File: config.mk
export PLATFORM = asap7
export DESIGN_NAME = bist_tpg
export DESIGN_NICKNAME = d
export VERILOG_FILES = /design/src/rtl/bist_tpg.sv
export SDC_FILE = /design/constraint.sdc
export NUM_CORES = 1
export LEC_CHECK = 0
export BUFFER_PORTS_ARGS = -buffer_cell BUFx2_ASAP7_75t_R
export CAP_MARGIN = 20
export CORE_MARGIN = 1
export CORE_UTILIZATION = 47
export CORNER = BC
export DETAILED_ROUTE_END_ITERATION = 12
export PLACE_DENSITY = 0.83
export SYNTH_ARGS = -nofsm -noshare
export SYNTH_HDL_FRONTEND = slang
export SYNTH_SLANG_ARGS = --single-unit
File: constraint.sdc
# times in ps, capacitances in fF
create_clock -name clk -period 140 [get_ports clk]
set_clock_uncertainty 10 [all_clocks]
set_input_delay 0 -clock clk [delete_from_list [all_inputs] [get_ports clk]]
set_output_delay 0 -clock clk [all_outputs]
set_load 5 [all_outputs]
File: src/rtl/bist_tpg.sv
// 4-bit LFSR test pattern generator with valid/ready handoff to the CUT/ORA side.
// Define BIST_TPG_ZERO_EN to extend the sequence to all 16 values (0000 inserted after 1000).
module bist_tpg #(
  parameter logic [3:0] SEED         = 4'b0001,
  parameter int         NUM_PATTERNS = 15
) (
  input  logic       clk,
  input  logic       reset,
  input  logic       start,
  input  logic       abort,
  input  logic       pattern_ready,
  output logic [3:0] pattern_out,
  output logic       pattern_valid,
  output logic [4:0] pattern_index,
  output logic       busy,
  output logic       done
);

  typedef enum logic [1:0] {S_IDLE, S_RUN, S_DONE} state_t;

`ifdef BIST_TPG_ZERO_EN
  localparam logic [3:0] SEED_EFF = SEED;
`else
  localparam logic [3:0] SEED_EFF = (SEED == 4'b0000) ? 4'b0001 : SEED;
`endif
  localparam logic [4:0] LAST_IDX = 5'(NUM_PATTERNS - 1);

  state_t      r_state, w_state_nxt;
  logic [3:0]  r_lfsr,  w_lfsr_nxt;
  logic [4:0]  r_count, w_count_nxt;
  logic [3:0]  w_lfsr_step;
  logic        w_fb;
  logic        w_xfer;

`ifdef BIST_TPG_ZERO_EN
  // Extra term flips feedback only for 1000 and 0000, splicing 0000 into the cycle.
  assign w_fb = r_lfsr[3] ^ r_lfsr[2] ^ (r_lfsr[2:0] == 3'b000);
`else
  assign w_fb = r_lfsr[3] ^ r_lfsr[2];
`endif
  assign w_lfsr_step = {r_lfsr[2:0], w_fb};
  assign w_xfer      = (r_state == S_RUN) && pattern_ready;

  always_ff @(posedge clk) begin
    if (reset) begin
      r_state <= S_IDLE;
      r_lfsr  <= 4'b0001;
      r_count <= 5'd0;
    end else begin
      r_state <= w_state_nxt;
      r_lfsr  <= w_lfsr_nxt;
      r_count <= w_count_nxt;
    end
  end

  always_comb begin
    w_state_nxt = r_state;
    w_lfsr_nxt  = r_lfsr;
    w_count_nxt = r_count;
    case (r_state)
      S_IDLE: begin
        if (start) begin
          w_state_nxt = S_RUN;
          w_lfsr_nxt  = SEED_EFF;
          w_count_nxt = 5'd0;
        end
      end
      S_RUN: begin
        // Abort wins over a same-cycle transfer; that transfer is not counted.
        if (abort) begin
          w_state_nxt = S_IDLE;
        end else if (w_xfer) begin
          w_lfsr_nxt  = w_lfsr_step;
          w_count_nxt = r_count + 5'd1;
          if (r_count == LAST_IDX) w_state_nxt = S_DONE;
        end
      end
      S_DONE: begin
        if (abort) begin
          w_state_nxt = S_IDLE;
        end else if (start) begin
          w_state_nxt = S_RUN;
          w_lfsr_nxt  = SEED_EFF;
          w_count_nxt = 5'd0;
        end
      end
      default: w_state_nxt = S_IDLE;
    endcase
  end

  assign pattern_out   = r_lfsr;
  assign pattern_valid = (r_state == S_RUN);
  assign busy          = (r_state == S_RUN);
  assign done          = (r_state == S_DONE);
  assign pattern_index = r_count;

endmodule

==> results by group, run 1 <==
Floorplan
  • Die height: approximately 6.5 um
  • I/O pin cnt: 17
  • Die area: 42.7 um2
  • FP Rows: 16
  • Initial core utilization: 0.500
  • Core outline area: around 19 um2
  • Die X: roughly 6.5 um

Clock network
  • H-tree levels: 1
  • Clk sinks: 11
  • CTS tree: built
  • Root buffer cell: BUFx2
  • Worst-path clk slew: approximately 19 ps
  • Later-pin clock latency in the skew report: 32 ps
  • Max Root-Sink Buffers: 2
  • Num CTS Buffers: 3

Detailed routing
  • Routed wire length: 260 um
  • Vias post-DR: about 970
  • TritonRoute pass-1 iters: 2
  • Initial DRC count: 28
  • M4 wire len: 24 um
  • Antenna-violating nets left: 0
  • Residual DRC: 0
  • WL M2: ~94 um
  • Top sig layer: M5
  • Via/cell ratio: 6.08
  • DR WL M3: between 100 and 150 um
  • DR WL/cell: 1.64 um

Logic synthesis
  • Syn_area_per_cell: approximately 0.12 um2
  • Post-synth ARST share: 0
  • Post-Syn Nets: 85
  • Register area share after synthesis: 0.331
  • Synth cell types: 27
  • Top-count cell post-synth: INVx1
  • Top_reg_cell synth: DFFHQNx1
  • Area fraction of the dominant cell type after synthesis: 0.331
  • Post-Syn Instances: 80
  • Post-synthesis cell area: 9.68 um2
  • Synth top cells by count: 12 x INVx1, 11 x DFFHQNx1, 8 x OR3x1, 5 x NOR2x1, 5 x OAI21x1
  • Synth top area cells: DFFHQNx1 33%, OR3x1 7.2%, OAI21x1 6.0%
  • Cell taking the most area after synthesis: DFFHQNx1
  • Synth warn: 1
  • #FFs+latches synth: 11

GRT
  • Largest net degree at the start of global routing: 13
  • Vias in the first global route: 958
  • GRT overflow: 0
  • Global-route wire length before repair: 428 um
  • Total GRT Usage: 0.0812

Finish
  • Final Cell Area: ~15 um2
  • Nets: ~130
  • Area delta synth->final: 58.9%
  • Share of layout cells above drive strength 1: 0.559
  • ANT cells: 0

Power
  • Peak supply drop: 7.05 mV
  • Int Pwr: 233 uW
  • P_sw: 81.8 uW
  • Sequential share of power: 0.391
  • Power Dens Cells: 20400 mW/mm2
  • Pwr Total: 314 uW
  • Switching part of the total power: 0.260
  • Clock share of power: 0.389
  • Gate power share: 0.219
  • Leakage Power: about 0.012 uW

Placement
  • DP Wirelength: 160 um
  • Post-DP Area: 12.5 um2
  • I/O Buffers: 16
  • Final GP Congestion: ~0.5

STA
  • Highest clock rate: roughly 6300 MHz
  • Slew headroom: 0.888
  • Finish-stage setup viols: 13
  • Final worst slack: -18.8 ps
  • Max Transition Viols Final: 0
  • Final Cycle Share: 1.13
  • Setup TNS: -160 ps
  • Final min period: 159 ps
  • Worst slew pin tran: 36.0 ps
  • RSZ-0062 raised after global routing: yes
  • Final hold violations: 0

Setup path
  • Worst Setup Start Kind: flip-flop
  • Critical Path Fanout Max: 4
  • CP required: 130 ps
  • Crit path capture type: output pin
  • CP Class: reg2out
  • Worst path arrival time: around 150 ps
  • R2R cell count: 5

Job
  • Max-cap violation count: 0

Hold path
  • Class of the worst hold path: in2reg
  • Hold Path Stages: 4

Run status
  • Status: finished with violations
  • Failing checks: negative setup slack
## timing repair
item / in CTS / in global routing
gates cloned: 1 / 0
pin swaps: 9 / 13
setup endpoints to repair: 14 / 16
setup buffers: 6 / 3
resized for setup: 19 / 9
hold endpoints to repair: 9 / 0
hold buffers: 7 / 0
## logic make-up (layout without fill, tap and decap cells)
logic type	Yosys count	in the layout	synth area share
AO/OA/AOI/OAI	13	14	0.160
buffers and inverters	20	66	0.136
XOR/XNOR	1	1	0.0166
AND/OR/NAND/NOR	35	35	0.357
flip-flops	11	11	0.331
## per-stage QoR
| step | hold slack (ps) | utilization | std cells | setup WS (ps) |
|---|---|---|---|---|
| global placement | 15.3 | 0.648 | 138 | -16.5 |
| detailed placement | 14.5 | 0.648 | 138 | -19.8 |
| CTS | 2.63 | 0.768 | 156 | -14.8 |
| finish | 3.57 | 0.794 | 159 | -18.8 |
| floorplan | -1.73 | - | 80 | -17.4 |
| global route | 3.03 | 0.794 | 159 | -23.1 |
## power by group through the flow
stage	clock network, uW	registers, uW	logic [uW]
detailed placement	0	128	46.0
global placement	0	128	45.6
floorplan	0	128	31.6
global route	126	123	71.1
CTS	121	123	64.5
finish	122	123	69.0
## registers in the layout, summed over array words and instances, names as in the netlist
name           cells
pattern_index      5
r_state            2
pattern_out        4
## final timing paths
check | start | end | slack (ps)
min reg2reg | pattern_out[0]$_SDFFE_PP1P_ | pattern_out[1]$_SDFFE_PP0P_ | 37
min | pattern_ready | pattern_index[0]$_SDFFE_PP0P_ | 4
max | r_state[0]$_SDFFE_PP0P_ | busy | -19
max reg2reg | r_state[0]$_SDFFE_PP0P_ | pattern_index[1]$_SDFFE_PP0P_ | -17
## worst max-delay path, stage by stage, from the launching register on
cell and delay, ps:
DFFHQNx1 42, BUFx3 17, INVx4 7, NAND2x2 10, INVx2 10, BUFx6f 15, BUFx6f 13
## routing by layer
layer  global-route usage  vias to the layer above
M1                      -                      373
M2                  0.159                      520
M3                  0.170                       61
M4                 0.0330                       12
M5                 0.0318                        0
M6                      0                        0
M7                      0                        -
## cells in the final DEF (no fill, tap or decap), drive strengths merged, types with 2 or more instances in the layout
cell,n
BUF,52
INV,14
DFFHQN,11
OR3,8
NOR2,6
OAI21,5
AND3,5
OR4,4
AND4,3
AND5,2
OA211,2
AOI21,2
OA21,2
AND2,2
AO221,2
NAND2,2
## final cells by class
class                      instances  area, um2
clock buffer                       4      0.452
fill                              93       3.98
inverter                          14      0.714
multi-input combinational         50       5.45
sequential                        11       3.22
tap                               32      0.933
timing repair buffer              48       4.61
Note: power is estimated with default switching activity, not from simulation.
==> run 2, diff against run 1 <==
--- a/config.mk
+++ b/config.mk
@@ -10,6 +10,7 @@
 export CORE_MARGIN = 1
 export CORE_UTILIZATION = 47
 export CORNER = BC
+export CTS_BUF_LIST = BUFx16f_ASAP7_75t_R
 export DETAILED_ROUTE_END_ITERATION = 12
 export PLACE_DENSITY = 0.83
 export SYNTH_ARGS = -nofsm -noshare
==> run 2 against run 1 <==
Effect of this change: first-iteration DRC count down 36%; utilization decreased by 3.7 points; combinational power fell by 17%; wire length decreased by 12%; via count decreased by 6.8%; sequential share of layout area grew 1.0 points; the run still ends with negative setup slack unresolved; count of clock-buffer cells in the layout decreased by 1; clock power is 110% higher; cell count shrank 5.0%; sequential cell count is the same; critical path type unchanged; register-to-register slack better by 5 ps.
==> results by group, run 2 (synthesis results as in run 1) <==
Setup path
  • CP required: 130 ps (about the same)
  • Worst path arrival time: 143 ps (-6 ps)
  • Most used cell, CP: BUFx6f
  • Reg-to-reg slack, setup: -11 ps (+5 ps)
  • Slowest cell on the critical path: DFFHQNx1
  • CP Class: reg2out
  • Top delay family on crit path: buffers and inverters
  • CP Cell Sequence: BUFx3, INVx4, NAND2x2, INVx3, BUFx6f, BUFx6f
  • Worst path bufs/invs: 5 (unchanged)
  • Worst path depth: 6 (unchanged)
  • Worst Setup Start Kind: flip-flop
  • Crit path capture type: output pin
  • R2R cell count: 7 (+2)
  • Critical Path Fanout Max: 5 (+1)
  • Crit path largest cell delay: 41 ps (about the same)

Clock network
  • Clk sinks: 11 (unchanged)
  • Num CTS Buffers: 3 (unchanged)
  • Root buffer cell: BUFx16f
  • Max Root-Sink Buffers: 2 (unchanged)
  • CTS tree: built
  • Later-pin clock latency in the skew report: 28 ps (-4 ps)
  • H-tree levels: 1 (unchanged)
  • Worst-path clk slew: 7 ps (-12 ps)

STA
  • Final Cycle Share: 1.09 (-0.0408)
  • Final worst slack: -13.1 ps (+5.71 ps)
  • Max Transition Viols Final: 0 (unchanged)
  • RSZ-0062 raised after global routing: yes
  • Final hold violations: 0 (unchanged)
  • Finish-stage setup viols: 12 (-1)
  • Setup TNS: -85.2 ps (+75.2 ps)
  • Highest clock rate: 6530 MHz (+3.7%)
  • Slew headroom: 0.886 (-0.00122)
  • Worst slew pin tran: 36.4 ps (+0.389 ps)
  • Final min period: 153 ps (-5.71 ps)

Detailed routing
  • Routed wire length: 230 um (-12%)
  • DR WL M3: 113 um (-14%)
  • WL M2: 82 um (-13%)
  • TritonRoute pass-1 iters: 2 (unchanged)
  • DR WL/cell: 1.52 um (-6.9%)
  • M4 wire len: 26 um (+8.3%)
  • Initial DRC count: 18 (-36%)
  • Residual DRC: 0 (unchanged)
  • Antenna-violating nets left: 0 (unchanged)
  • Vias post-DR: 900 (-6.8%)
  • Via/cell ratio: 5.96 (-1.9%)

Finish
  • Nets: 125 (-6.0%)
  • Final Cell Area: 14.7 um2 (-4.6%)
  • Commonest non-fill, non-tap cell in the layout: BUFx3
  • Sequential Area: 3.22 um2 (unchanged)
  • Max reg flops: 5 (unchanged)
  • Final Non-Filler Cells: 151 (-5.0%)
  • Share of layout cells above drive strength 1: 0.504 (-0.0549)
  • Fill count: 90 (-3.2%)
  • Highest-count cells in the layout ignoring fill and taps: 21 x BUFx3, 17 x BUFx2, 11 x INVx1
  • Area of the multi-input gates: 5.28 um2 (-3.2%)
  • ANT cells: 0 (unchanged)
  • Area delta synth->final: 51.5%

GRT
  • Global-route wire length before repair: 381 um (-11%)
  • Total GRT Usage: 0.0723 (-0.00889)
  • GRT overflow: 0 (unchanged)
  • Largest net degree at the start of global routing: 13 (unchanged)
  • Vias in the first global route: 896 (-6.5%)

Power
  • Sequential share of power: 0.283 (-0.108)
  • Gate power share: 0.129 (-0.090)
  • Clock share of power: 0.589 (+0.200)
  • P_sw: 96.6 uW (+18%)
  • Switching part of the total power: 0.218 (-0.0425)
  • Leakage Power: 0.0105 uW (-9.4%)
  • Peak supply drop: 15.7 mV (+120%)
  • Pwr Total: 444 uW (+41%)
  • Int Pwr: 347 uW (+49%)
  • Power Dens Cells: 30300 mW/mm2 (+48%)

Floorplan
  • Die X: 6.54 um (unchanged)
  • FP Rows: 16 (unchanged)
  • I/O pin cnt: 17 (unchanged)
  • Core outline area: 19.4 um2 (unchanged)
  • Die height: 6.54 um (unchanged)
  • Die area: 42.7 um2 (unchanged)
  • Initial core utilization: 0.500 (unchanged)

Hold path
  • Class of the worst hold path: in2reg
  • Hold Path Stages: 4 (unchanged)

Placement
  • Post-DP Area: 12.5 um2 (unchanged)
  • Placed Instances: 138 (unchanged)
  • I/O Buffers: 16 (unchanged)
  • Final GP Congestion: 0.497 (unchanged)
  • DP Wirelength: 160 um (unchanged)

Job
  • Max-cap violation count: 0 (unchanged)

Run status
  • Failing checks: negative setup slack
  • Status: finished with violations
-- run 2: area by class of cell --
type                       instances  share of cell area
clock buffer                       3              0.0656
clock inverter                     1             0.00398
inverter                          14              0.0477
multi-input combinational         49               0.360
sequential                        11               0.220
tap                               32              0.0636
timing repair buffer              41               0.240
-- run 2: repair_timing --
action	4_1_cts	5_1_grt
hold buffers	5	0
endpoints found under the hold margin	6	0
setup buffers	3	1
endpoints found under the setup margin	13	15
resized for setup	11	3
pin swaps	6	2
-- run 2: power groups by stage --
stage | combinational (uW) | clock, uW | sequential, uW
2_1_floorplan | 31.6 | 0 | 128
3_3_place_gp | 45.6 | 0 | 128
3_5_place_dp | 46.0 | 0 | 128
4_1_cts | 55.3 | 262 | 125
5_1_grt | 59.0 | 268 | 125
6_report | 57.1 | 261 | 125
-- run 2: worst paths after layout --
path / start / end
worst max-delay path: r_state[0]$_SDFFE_PP0P_ / busy
worst min-delay path: reset / pattern_index[4]$_SDFFE_PP0P_
worst max register to register: r_state[0]$_SDFFE_PP0P_ / pattern_index[3]$_SDFFE_PP0P_
worst min register to register: pattern_out[0]$_SDFFE_PP1P_ / pattern_out[1]$_SDFFE_PP0P_
-- run 2: metrics by stage --
stage                     worst slack (ps)  hold WS [ps]  utilization
after global routing                 -16.6          2.56        0.758
final                                -13.1         0.957        0.758
after global placement               -16.5          15.3        0.648
after floorplan                      -17.4         -1.73            -
after CTS                            -13.7        0.0282        0.751
after detailed placement             -19.8          14.5        0.648
-- run 2: worst min-delay path, delay by kind of cell --
kind                   cells  cell delay (ps)
AO/OA/AOI/OAI              1                8
buffers and inverters      3               40
-- run 2: layer usage --
layer / vias to the layer above / part of all wire / GRT usage
M1: 354 / - / -
M2: 476 / 0.36 / 0.145
M3: 57 / 0.49 / 0.140
M4: 13 / 0.11 / 0.0340
M5: 0 / 0.030 / 0.0348
M6: 0 / 0 / 0
M7: - / 0 / 0
==> run 3, diff against run 2 <==
--- a/config.mk
+++ b/config.mk
@@ -12,6 +12,7 @@
 export CORNER = BC
 export CTS_BUF_LIST = BUFx16f_ASAP7_75t_R
 export DETAILED_ROUTE_END_ITERATION = 12
+export HOLD_SLACK_MARGIN = 6.0
 export PLACE_DENSITY = 0.83
 export SYNTH_ARGS = -nofsm -noshare
 export SYNTH_HDL_FRONTEND = slang
==> run 3 against run 2 <==
Effect of this change: the flow still finishes with violations (negative setup slack); first-iteration DRC count rose by 56%; utilization grew 0.75 points; non-clock buffer count is 2 higher; critical path type unchanged; largest cell class unchanged; largest power group unchanged.
==> results by group, run 3 (synthesis results as in run 1) <==
Run status
  • Status: finished with violations
  • Failing checks: negative setup slack

Clock network
  • Clk sinks: 11 (unchanged)
  • Worst-path clk slew: 7 ps (about the same)
  • Root buffer cell: BUFx16f
  • H-tree levels: 1 (unchanged)
  • Num CTS Buffers: 3 (unchanged)
  • Later-pin clock latency in the skew report: 28 ps (about the same)
  • Max Root-Sink Buffers: 2 (unchanged)
  • CTS tree: built

Setup path
  • Worst path arrival time: 144 ps (about the same)
  • CP Cell Sequence: BUFx3, INVx4, NAND2x2, INVx3, BUFx6f, BUFx6f
  • Critical Path Fanout Max: 5 (unchanged)
  • CP Class: reg2out
  • Crit path capture type: output pin
  • Slowest cell on the critical path: DFFHQNx1
  • Worst Setup Start Kind: flip-flop
  • Setup crit start: r_state[0]$_SDFFE_PP0P_
  • Worst r2r src: r_state[0]$_SDFFE_PP0P_
  • Crit path largest cell delay: 42 ps (about the same)
  • CP required: 130 ps (about the same)
  • Most used cell, CP: BUFx6f

Finish
  • Area delta synth->final: 53.0%
  • Share of layout cells above drive strength 1: 0.512 (+0.00820)
  • Nets: 127 (+1.6%)
  • Highest-count cells in the layout ignoring fill and taps: 21 x BUFx3, 19 x BUFx2, 11 x INVx1
  • Max reg flops: 5 (unchanged)
  • Commonest non-fill, non-tap cell in the layout: BUFx3
  • ANT cells: 0 (unchanged)
  • Final Cell Area: 14.8 um2 (+0.99%)

Placement
  • Post-DP Area: 12.5 um2 (unchanged)
  • Final GP Congestion: 0.497 (unchanged)
  • I/O Buffers: 16 (unchanged)
  • DP Wirelength: 160 um (unchanged)

Detailed routing
  • TritonRoute pass-1 iters: 2 (unchanged)
  • DR WL/cell: 1.52 um (about the same)
  • Routed wire length: 233 um (+1.3%)
  • Initial DRC count: 28 (+10)
  • Via/cell ratio: 5.95 (-0.10%)
  • Antenna-violating nets left: 0 (unchanged)
  • Residual DRC: 0 (unchanged)
  • Vias post-DR: 911 (+1.2%)

Floorplan
  • Initial core utilization: 0.500 (unchanged)
  • FP Rows: 16 (unchanged)
  • Core outline area: 19.4 um2 (unchanged)
  • I/O pin cnt: 17 (unchanged)
  • Die height: 6.54 um (unchanged)
  • Die X: 6.54 um (unchanged)
  • Die area: 42.7 um2 (unchanged)

Power
  • Switching part of the total power: 0.218 (+0.000470)
  • Peak supply drop: 15.7 mV (about the same)
  • Power Dens Cells: 30100 mW/mm2 (-0.67%)
  • Clock share of power: 0.587 (-0.002)
  • Sequential share of power: 0.282 (about the same)
  • Gate power share: 0.131 (+0.002)
  • P_sw: 97.1 uW (+0.53%)
  • Pwr Total: 445 uW (+0.32%)
  • Leakage Power: 0.0106 uW (+0.83%)
  • Int Pwr: 348 uW (+0.25%)

STA
  • Highest clock rate: 6500 MHz (-0.40%)
  • Max Transition Viols Final: 0 (unchanged)
  • RSZ-0062 raised after global routing: yes
  • Worst slew pin tran: 37.1 ps (+0.771 ps)
  • Final worst slack: -13.7 ps (-0.607 ps)
  • Final hold violations: 0 (unchanged)
  • Final Cycle Share: 1.10 (+0.00434)
  • Final min period: 154 ps (+0.607 ps)
  • Finish-stage setup viols: 13 (+1)
  • Slew headroom: 0.884 (-0.00241)
  • Final hold slack: 7.53 ps (+6.57 ps)

GRT
  • GRT overflow: 0 (unchanged)
  • Total GRT Usage: 0.0725 (+0.000174)
  • Vias in the first global route: 891 (-0.56%)
  • Global-route wire length before repair: 381 um (unchanged)
  • Largest net degree at the start of global routing: 13 (unchanged)

Job
  • Max-cap violation count: 0 (unchanged)

Hold path
  • Class of the worst hold path: in2reg
  • Hold Path Origin: pattern_ready
run 3: routing by layer:
metal | track usage | vias up | wire length, um
M6 | 0 | 0 | 0
M2 | 0.144 | 489 | 86
M7 | 0 | - | 0
M5 | 0.0348 | 0 | 7
M4 | 0.0340 | 13 | 24
M3 | 0.142 | 51 | 114
M1 | - | 358 | -
run 3: critical path, delay by kind of cell, from the launching register on:
kind / cells / cell delay (ps)
buffers and inverters: 5 / 60
flip-flops: 1 / 42
AND/OR/NAND/NOR: 1 / 11
run 3: path summary, 6_finish.rpt:
path	cells past startpoint	slack, ps	end
max	6	-14	busy
min	4	8	pattern_index[0]$_SDFFE_PP0P_
max reg2reg	7	-11	pattern_index[3]$_SDFFE_PP0P_
min reg2reg	2	35	pattern_out[1]$_SDFFE_PP0P_
run 3: power by group through the flow:
| stage | Sequential, uW | Clock, uW | Combinational (uW) |
|---|---|---|---|
| 5_1_grt | 125 | 268 | 60.2 |
| 6_report | 125 | 261 | 58.4 |
| 4_1_cts | 125 | 262 | 56.5 |
| 2_1_floorplan | 128 | 0 | 31.6 |
| 3_5_place_dp | 128 | 0 | 46.0 |
| 3_3_place_gp | 128 | 0 | 45.6 |
run 3: layout make-up:
class                   count  area, um2
inverters                  14      0.700
well taps                  32      0.933
multi-input cells          49       5.28
repair buffers             43       3.66
flip-flops and latches     11       3.22
clock inverters             1     0.0583
clock buffers               3      0.962
fillers                    87       4.55
run 3: what timing repair did:
item	CTS	global route
hold buffers	7	0
setup buffers	3	1
endpoints found under the setup margin	13	15
endpoints found under the hold margin	9	0
resized for setup	11	3
pin swaps	6	2
run 3: per-stage QoR:
| stage | util | cells | setup WS, ps | setup TNS (ps) |
|---|---|---|---|---|
| after floorplan | - | 80 | -17.4 | -105 |
| after global placement | 0.648 | 138 | -16.5 | -109 |
| after detailed placement | 0.648 | 138 | -19.8 | -135 |
| after CTS | 0.758 | 152 | -13.7 | -67.0 |
| after global routing | 0.765 | 153 | -16.6 | -121 |
| final | 0.765 | 153 | -13.7 | -89.8 |
